### src/rtl/seg_scan.sv
// Four-digit multiplexed seven-segment driver for common-anode displays.
// The divider taps are sampled as data; every output is registered.
module seg_scan #(
    parameter logic SEG_ACTIVE_LOW = 1'b1,
    parameter logic AN_ACTIVE_LOW  = 1'b1,
    parameter logic BLANK_LEADING  = 1'b0
) (
    input  logic        clk,
    input  logic        rst,
    input  logic        scan_clk,
    input  logic        blink_clk,
    input  logic        load,
    input  logic [15:0] digits,
    input  logic [3:0]  dp_in,
    input  logic [3:0]  blink_en,
    output logic [6:0]  seg,
    output logic        dp,
    output logic [3:0]  an
);

    localparam logic [6:0] SEG_OFF = SEG_ACTIVE_LOW ? 7'h7F : 7'h00;
    localparam logic       DP_OFF  = SEG_ACTIVE_LOW;
    localparam logic [3:0] AN_OFF  = AN_ACTIVE_LOW ? 4'hF : 4'h0;

    // Bit 0 = s1, bit 1 = s2, bit 2 = history flop s3.
    logic [2:0]  scan_sync_q;
    logic [2:0]  blink_sync_q;
    logic        scan_tick;
    logic        blink_tick;

    logic [15:0] val_q;
    logic [3:0]  dpv_q;
    logic [3:0]  bev_q;
    logic [1:0]  idx_q;
    logic        phase_q;
    logic        blank_pend_q;

    logic [6:0]  seg_q, seg_d;
    logic        dp_q, dp_d;
    logic [3:0]  an_q, an_d;

    logic [3:0]  lead_zero;
    logic [3:0]  nibble;
    logic [6:0]  seg_lit;
    logic        digit_off;

    assign scan_tick  = scan_sync_q[1] & ~scan_sync_q[2];
    assign blink_tick = blink_sync_q[1] & ~blink_sync_q[2];

    always_ff @(posedge clk or negedge rst) begin
        if (!rst) begin
            scan_sync_q  <= 3'b000;
            blink_sync_q <= 3'b000;
        end else begin
            scan_sync_q  <= {scan_sync_q[1:0], scan_clk};
            blink_sync_q <= {blink_sync_q[1:0], blink_clk};
        end
    end

    always_ff @(posedge clk or negedge rst) begin
        if (!rst) begin
            val_q        <= 16'h0000;
            dpv_q        <= 4'h0;
            bev_q        <= 4'h0;
            idx_q        <= 2'd0;
            phase_q      <= 1'b0;
            blank_pend_q <= 1'b0;
        end else begin
            if (load) begin
                val_q <= digits;
                dpv_q <= dp_in;
                bev_q <= blink_en;
            end
            if (scan_tick) begin
                idx_q <= idx_q + 2'd1;
            end
            if (blink_tick) begin
                phase_q <= ~phase_q;
            end
            // One dark cycle after each index change keeps the old digit from ghosting.
            blank_pend_q <= scan_tick;
        end
    end

    // Digit k counts as a leading zero when nibbles k..3 are all zero.
    assign lead_zero[0] = 1'b0;
    generate
        for (genvar gi = 1; gi < 4; gi++) begin : g_lead
            assign lead_zero[gi] = (val_q[15:4*gi] == '0);
        end
    endgenerate

    assign nibble    = val_q[4*idx_q +: 4];
    assign digit_off = blank_pend_q
                     | (phase_q & bev_q[idx_q])
                     | (BLANK_LEADING & lead_zero[idx_q]);

    always_comb begin
        seg_lit = 7'h00;
        case (nibble)
            4'h0: seg_lit = 7'h3F;
            4'h1: seg_lit = 7'h06;
            4'h2: seg_lit = 7'h5B;
            4'h3: seg_lit = 7'h4F;
            4'h4: seg_lit = 7'h66;
            4'h5: seg_lit = 7'h6D;
            4'h6: seg_lit = 7'h7D;
            4'h7: seg_lit = 7'h07;
            4'h8: seg_lit = 7'h7F;
            4'h9: seg_lit = 7'h6F;
            4'hA: seg_lit = 7'h77;
            4'hB: seg_lit = 7'h7C;
            4'hC: seg_lit = 7'h39;
            4'hD: seg_lit = 7'h5E;
            4'hE: seg_lit = 7'h79;
            4'hF: seg_lit = 7'h71;
            default: seg_lit = 7'h00;
        endcase
    end

    always_comb begin
        seg_d = SEG_OFF;
        dp_d  = DP_OFF;
        an_d  = AN_OFF;
        if (!digit_off) begin
            seg_d = seg_lit ^ {7{SEG_ACTIVE_LOW}};
            dp_d  = dpv_q[idx_q] ^ SEG_ACTIVE_LOW;
            an_d  = (4'b0001 << idx_q) ^ {4{AN_ACTIVE_LOW}};
        end
    end

    always_ff @(posedge clk or negedge rst) begin
        if (!rst) begin
            seg_q <= SEG_OFF;
            dp_q  <= DP_OFF;
            an_q  <= AN_OFF;
        end else begin
            seg_q <= seg_d;
            dp_q  <= dp_d;
            an_q  <= an_d;
        end
    end

    assign seg = seg_q;
    assign dp  = dp_q;
    assign an  = an_q;

endmodule
### config.mk
export PLATFORM = ihp-sg13g2
export DESIGN_NAME = seg_scan
export DESIGN_NICKNAME = d
export VERILOG_FILES = /design/src/rtl/seg_scan.sv
export SDC_FILE = /design/constraint.sdc
export NUM_CORES = 1
export LEC_CHECK = 0
export BUFFER_PORTS_ARGS = -buffer_cell sg13g2_buf_2
export CAP_MARGIN = 20
export CORE_MARGIN = 25
export CORE_UTILIZATION = 30
export DETAILED_ROUTE_END_ITERATION = 12
export GPL_TIMING_DRIVEN = 0
export HOLD_SLACK_MARGIN = 0.06
export PLACE_DENSITY = 0.62
export SLEW_MARGIN = 40
export SYNTH_ARGS = -nofsm -noshare
export SYNTH_HDL_FRONTEND = slang
export SYNTH_SLANG_ARGS = --single-unit
### constraint.sdc
create_clock -name clk -period 1 [get_ports clk]
set_input_delay 0.1 -clock clk [delete_from_list [all_inputs] [get_ports clk]]
set_output_delay 0.1 -clock clk [all_outputs]
set_load 0.005 [all_outputs]
### Yosys cells after proc, flatten, opt, wreduce, memory -nomap -nowiden

Memories as Yosys holds them, arrays and structs flattened.
Cells that the tools add are included.

| word-level totals | value |
|---|---|
| flip-flop bits (word level) | 46 |
| bits in latches | 0 |
| bits in writable memories | 0 |
| ROM bits | 112 |
| bits of input ports | 29 |
| output and inout port bits | 12 |
| logic and storage cells | 33 |
| memories | 1 |

Memories:

| memory | depth | width | read ports | clocked after Yosys merged registers in | write ports | line | RTL |
|---|---|---|---|---|---|---|---|
| (no name shown) | 16 | 7 | 1 | 0 | 0 | 100 | `case (nibble)` |

| cells by class | value |
|---|---|
| add/subtract/negate cells | 1 |
| multiply operators | 0 |
| div/mod/pow operators | 0 |
| $lt $le $gt $ge | 1 |
| equality and inequality tests | 0 |
| shift operators | 2 |
| mux-type cells | 7 |
| bitwise operators | 10 |
| reduce and logical (&&, ||, !) cells | 0 |

Operator list:

| cell | count |
|---|---|
| indexed part select 16 x 5 -> 4 bit | 1 |
| 2-to-1 mux 7 bit | 1 |
| NOT 7 bit | 1 |
| binary-select mux 1 bit (select 2 bit) | 2 |
| 2-to-1 mux 4 bit | 1 |
| NOT 1 bit | 4 |
| NOT 4 bit | 1 |
| << shifter 1 x 2 -> 4 bit (first input constant) | 1 |
| bitwise AND 1 bit | 3 |
| < comparator 2 x 3 -> 1 bit (second input constant) | 1 |
| 2-to-1 mux 1 bit | 3 |
| adder 2 x 1 -> 2 bit (second input constant) | 1 |
| OR 1 bit | 1 |

### Depth between registers and ports, before layout

| logic depth | value |
|---|---|
| depth after elaboration | 5 |
| mapped depth | 6 |
| gate-level depth less buffers | 4 |

### Worst setup path before layout

Ideal clock, no wire load.

| path | value |
|---|---|
| path type | reg2reg |
| start | reg idx_q[1] |
| end | reg seg_q[6], in the netlist seg[6] |
| library setup time | 138 ps |
| data arrival time | 949 ps |
| required time | 862 ps |
| slack | -87 ps |
| stages on the path, launching flop included | 6 |
| path buffers | 1 |
| cells stage by stage | dfrbpq_1 buf_16 mux4_1 and2_1 mux2_1 a221oi_1 |

| between the ends | value |
|---|---|
| word-level cells in the longest chain between the ends | 5 |
| elaborated cells between the ends (all ways) | 8 |
| classes of those cells | shift: 1; mux: 3; bitwise: 3; memory: 1 |

Ends and longest elaborated chain:

| item | line | RTL |
|---|---|---|
| start, declared | 34 | `logic [1:0] idx_q;` |
| start signal, assigned | 75 | `idx_q <= idx_q + 2'd1;` |
| parallel branches: the longest is 4 deep, another holds memory (16 x 7 bit) | -- |  |
| 2-to-1 mux 7 bit * | 125 | `if (!digit_off) begin` |
| end signal, assigned | 138 | `seg_q <= seg_d;` |
| end, declared | 38 | `logic [6:0] seg_q, seg_d;` |

Every way passes the cells marked *. The select of a mux whose other input is x is not followed.
A chain may end at the register's enable or synchronous reset.

### Final worst setup path

| path | value |
|---|---|
| start | reg idx_q[1] |
| end | reg seg_q[3], in the netlist seg[3] |

The elaborated chain is that of the path after synthesis.

==> reports/qor.json <==
{
  "global_route": {
    "grt_antenna_before_repair": 0,
    "grt_first_pass_wirelength_mm": 10.40,
    "track_usage_pct": 3.735,
    "first_global_vias": 1545,
    "grt_start_max_net_pins": 9,
    "globalRoute.totalOverflow": 0
  },
  "route": {
    "dr.pass1.iters": 4,
    "vias": 1402,
    "detailed_route_wire_length_mm": 6.784,
    "drt_iter0_drc": 126,
    "avgRoutedWirePerCell_um": 26.60,
    "route.antenna.remaining_nets": 0,
    "via_per_inst": 5.498,
    "drt_drc_violations_left": 0
  },
  "pwr": {
    "p_int_uw": 4774,
    "static-leakage-power_uw": 0.4458,
    "share_clk_of_total_power_pct": 11.7,
    "pwr_dens_mw_per_mm2": 1244,
    "p_switching_uw": 1431,
    "worst_ir_drop_vdd_uv": 9512,
    "p_sw_share_pct": 23.05,
    "pwr-share-comb_pct": 38.4,
    "seqPwrFrac_pct": 50.0
  },
  "worst_setup_path": {
    "cp_data_required_time_ns": 1.09,
    "crit_start": "idx_q[1]",
    "regToRegSetupSlack_ns": -0.17,
    "critical_path.endpoint_type": "flip-flop",
    "setup.worst_path.class": "flip-flop to flip-flop",
    "critPathLaunchType": "flip-flop",
    "r2r-start": "idx_q[1]",
    "critPathMaxFanout": 7,
    "r2r_cells": 5,
    "worst_r2r_endpoint": "seg[3]",
    "critical_path_cell_by_cell": "buf_16 > mux4_1 > nor2b_2 > mux2_1 > a221oi_1",
    "critPathMaxStageDelay_ns": 0.32,
    "slowest_stage": "sg13g2_mux4_1",
    "endpoint": "seg[3]",
    "cp_data_arrival_time_ns": 1.26
  },
  "sta": {
    "max_fanout_violation_count": 0,
    "hold_violations": 0,
    "worst_clock_skew_ns": 0.006907,
    "slew_headroom_pct": 89.73,
    "finalMaxSlewViolations": 0,
    "tmin_final_ns": 1.169,
    "finalWorstSetupSlack_ns": -0.1687,
    "tightest_pin_transition_ns": 0.2575,
    "max_clock_freq_ghz": 0.8556,
    "final_min_period_over_clock_period_pct": 116.9,
    "rsz0062_at_grt": "true",
    "finalSetupViolCount": 11
  },
  "synthesis": {
    "synth_most_common_cell": "sg13g2_dfrbpq_1",
    "synth_commonest_cells": "sg13g2_dfrbpq_1 (46), sg13g2_mux2_1 (26), sg13g2_inv_1 (16)",
    "synth.lib_cells_used.distinct": 21,
    "synth_top_cells_by_area": "sg13g2_dfrbpq_1 (63%), sg13g2_mux2_1 (13%), sg13g2_mux4_1 (6.4%)",
    "post-synth-top-area-fraction_pct": 63.05,
    "synth_top_area_cell": "sg13g2_dfrbpq_1",
    "compound_gate_fraction_of_synth_area_pct": 4.518,
    "postSynthNetCount": 169,
    "synth_simple_gate_area_share_pct": 5.431,
    "synth.cell_area_sq_mm": 0.003574,
    "synthXorXnorAreaFrac_pct": 1.624,
    "seq_area_frac_synth_pct": 63.05,
    "largest_family_of_logic_cells_by_synthesized_area": "multiplexers",
    "syn-mean-instance-area_sq_um": 25.53,
    "synthesis.yosys.warnings": 1,
    "synthMuxAreaShare_pct": 19.59,
    "yosys_register_bits": 46,
    "synth_ff_type": "sg13g2_dfrbpq_1",
    "postSynthCellCount": 140
  },
  "clocking": {
    "clk_pin_slew_worst_paths_ns": 0.05,
    "clk-insertion-delay-late_ns": 0.23,
    "clock_tree.root_cell": "sg13g2_buf_4",
    "htreeDepth": 3,
    "max-clock-path-buffers": 2,
    "cts_buffers": 9,
    "cts.sink_count": 46,
    "cts_tree": "built"
  },
  "floorplan": {
    "die-height_um": 159.2,
    "die_w_um": 159.2,
    "placement_rows": 28,
    "dieArea_sq_mm": 0.02533,
    "starting_density_pct": 31.13,
    "core_area_sq_mm": 0.01148,
    "tap-cell-count": 0,
    "floorplan.io_pins": 41
  },
  "finish": {
    "final_util_pct": 43.44,
    "layout.filler_cells": 672,
    "antenna_cells_inserted": 0,
    "post_route_cells_drive_above_1_share_pct": 27.45,
    "num-nets-final": 284,
    "flow.area_growth_from_synthesis_pct": 39.54
  },
  "placed_design": {
    "gp_congestion": 0.4783,
    "post-dp-hpwl_mm": 4.615,
    "port-buffer-count": 39,
    "pre_cts_slack_ns": -0.5345
  },
  "status": {
    "run_status": "finished with violations",
    "failed_checks": "negative setup slack"
  },
  "job": {
    "cap_violations": 0
  },
  "worst_hold_path": {
    "hp-class": "input pin to flip-flop"
  }
}
## worst max-delay path, delay by kind of cell, from the launching register on
kind | cells | cell delay (ns)
multiplexers | 2 | 0.44
flip-flops | 1 | 0.23
AO/OA/AOI/OAI | 1 | 0.14
AND/OR/NAND/NOR | 1 | 0.13
buffers and inverters | 1 | 0.09
## per-stage QoR
step / TNS [ns] / total power, uW / instances / hold WS, ns / area (sq um)
after detailed placement: -5.541 / 4756 / 194 / 0.1842 / 4041
after global placement: -0.6650 / 4656 / 179 / 0.1852 / 3932
after floorplan: -0.07318 / 4242 / 140 / 0.1322 / 3578
after CTS: -1.344 / 6105 / 248 / 0.1512 / 4941
final: -1.033 / 6205 / 255 / 0.1604 / 4988
after global routing: -1.740 / 6515 / 255 / 0.1535 / 4988
## cell type report
cell class	count	area, sq um	share of cell area [%]
Sequential cell	46	2257	45.25
Clock inverter	2	10.89	0.2183
Clock buffer	9	130.6	2.619
Timing Repair Buffer	106	1243	24.92
Inverter	16	87.09	1.746
Buffer	6	99.79	2.001
Multi-Input combinational cell	70	1159	23.24
## worst min-delay path by stage
stage	startpoint	to	slack, ns	cells after the start
floorplan	blink_clk	blink_sync_q[0]	0.13	0
global placement	blink_sync_q[0]	blink_sync_q[1]	0.19	0
detailed placement	blink_sync_q[0]	blink_sync_q[1]	0.18	0
CTS	load	bev_q[0]	0.15	2
global route	load	bev_q[3]	0.15	2
finish	load	bev_q[0]	0.16	2
## timing repair
action / in CTS / in global routing
gates resized for setup: 27 / 13
setup buffers: 17 / 10
hold buffers: 27 / 0
pin swaps: 8 / 6
hold endpoints to repair: 27 / 0
setup endpoints to repair: 12 / 12
## kinds of logic after synthesis
| logic type | count (synthesis) |
|---|---|
| AOI/OAI and AO/OA | 13 |
| buffers and inverters | 24 |
| xor gates and xnor gates | 4 |
| muxes | 32 |
| and+or+nand+nor | 21 |
| DFF | 46 |
## registers in the layout, summed over array words and instances, names as in the netlist
register      cells
an                4
bev_q             4
blank_pend_q      1
blink_sync_q      3
dp                1
dpv_q             4
idx_q             2
phase_q           1
scan_sync_q       3
seg               7
val_q            16
## power groups by stage
stage          Sequential (uW)  Combinational [uW]  Clock (uW)
6_report                  3100                2380         723
5_1_grt                   3130                2560         819
4_1_cts                   3080                2270         750
3_5_place_dp              3110                1650           0
3_3_place_gp              3110                1550           0
2_1_floorplan             3080                1160           0
## per-layer routing
| layer | track usage (%) | up-vias | wire length [um] |
|---|---|---|---|
| Metal1 | - | 758 | - |
| Metal3 | 5.994 | 16 | 3108 |
| Metal2 | 9.251 | 628 | 3594 |
| Metal4 | 0.05247 | 0 | 82 |
| Metal5 | 0 | - | 0 |
## placed cells by master, fill, tap and decap left out, types with 2 or more instances in the layout
master,Yosys,final
sg13g2_nand2b_1,3,3
sg13g2_nor3_2,0,4
sg13g2_dfrbpq_2,0,2
sg13g2_dlygate4sd3_1,0,27
sg13g2_buf_1,5,34
sg13g2_buf_4,1,11
sg13g2_and3_1,3,3
sg13g2_o21ai_1,3,3
sg13g2_buf_2,0,41
sg13g2_mux4_1,6,6
sg13g2_mux2_1,26,26
sg13g2_nor2b_1,3,2
sg13g2_and2_1,4,4
sg13g2_a221oi_1,6,6
sg13g2_dfrbpq_1,46,44
sg13g2_buf_8,1,5
sg13g2_xnor2_1,3,3
sg13g2_buf_16,1,3
sg13g2_a21o_1,3,3
sg13g2_inv_1,16,18
(Power assumes the default switching activity.)
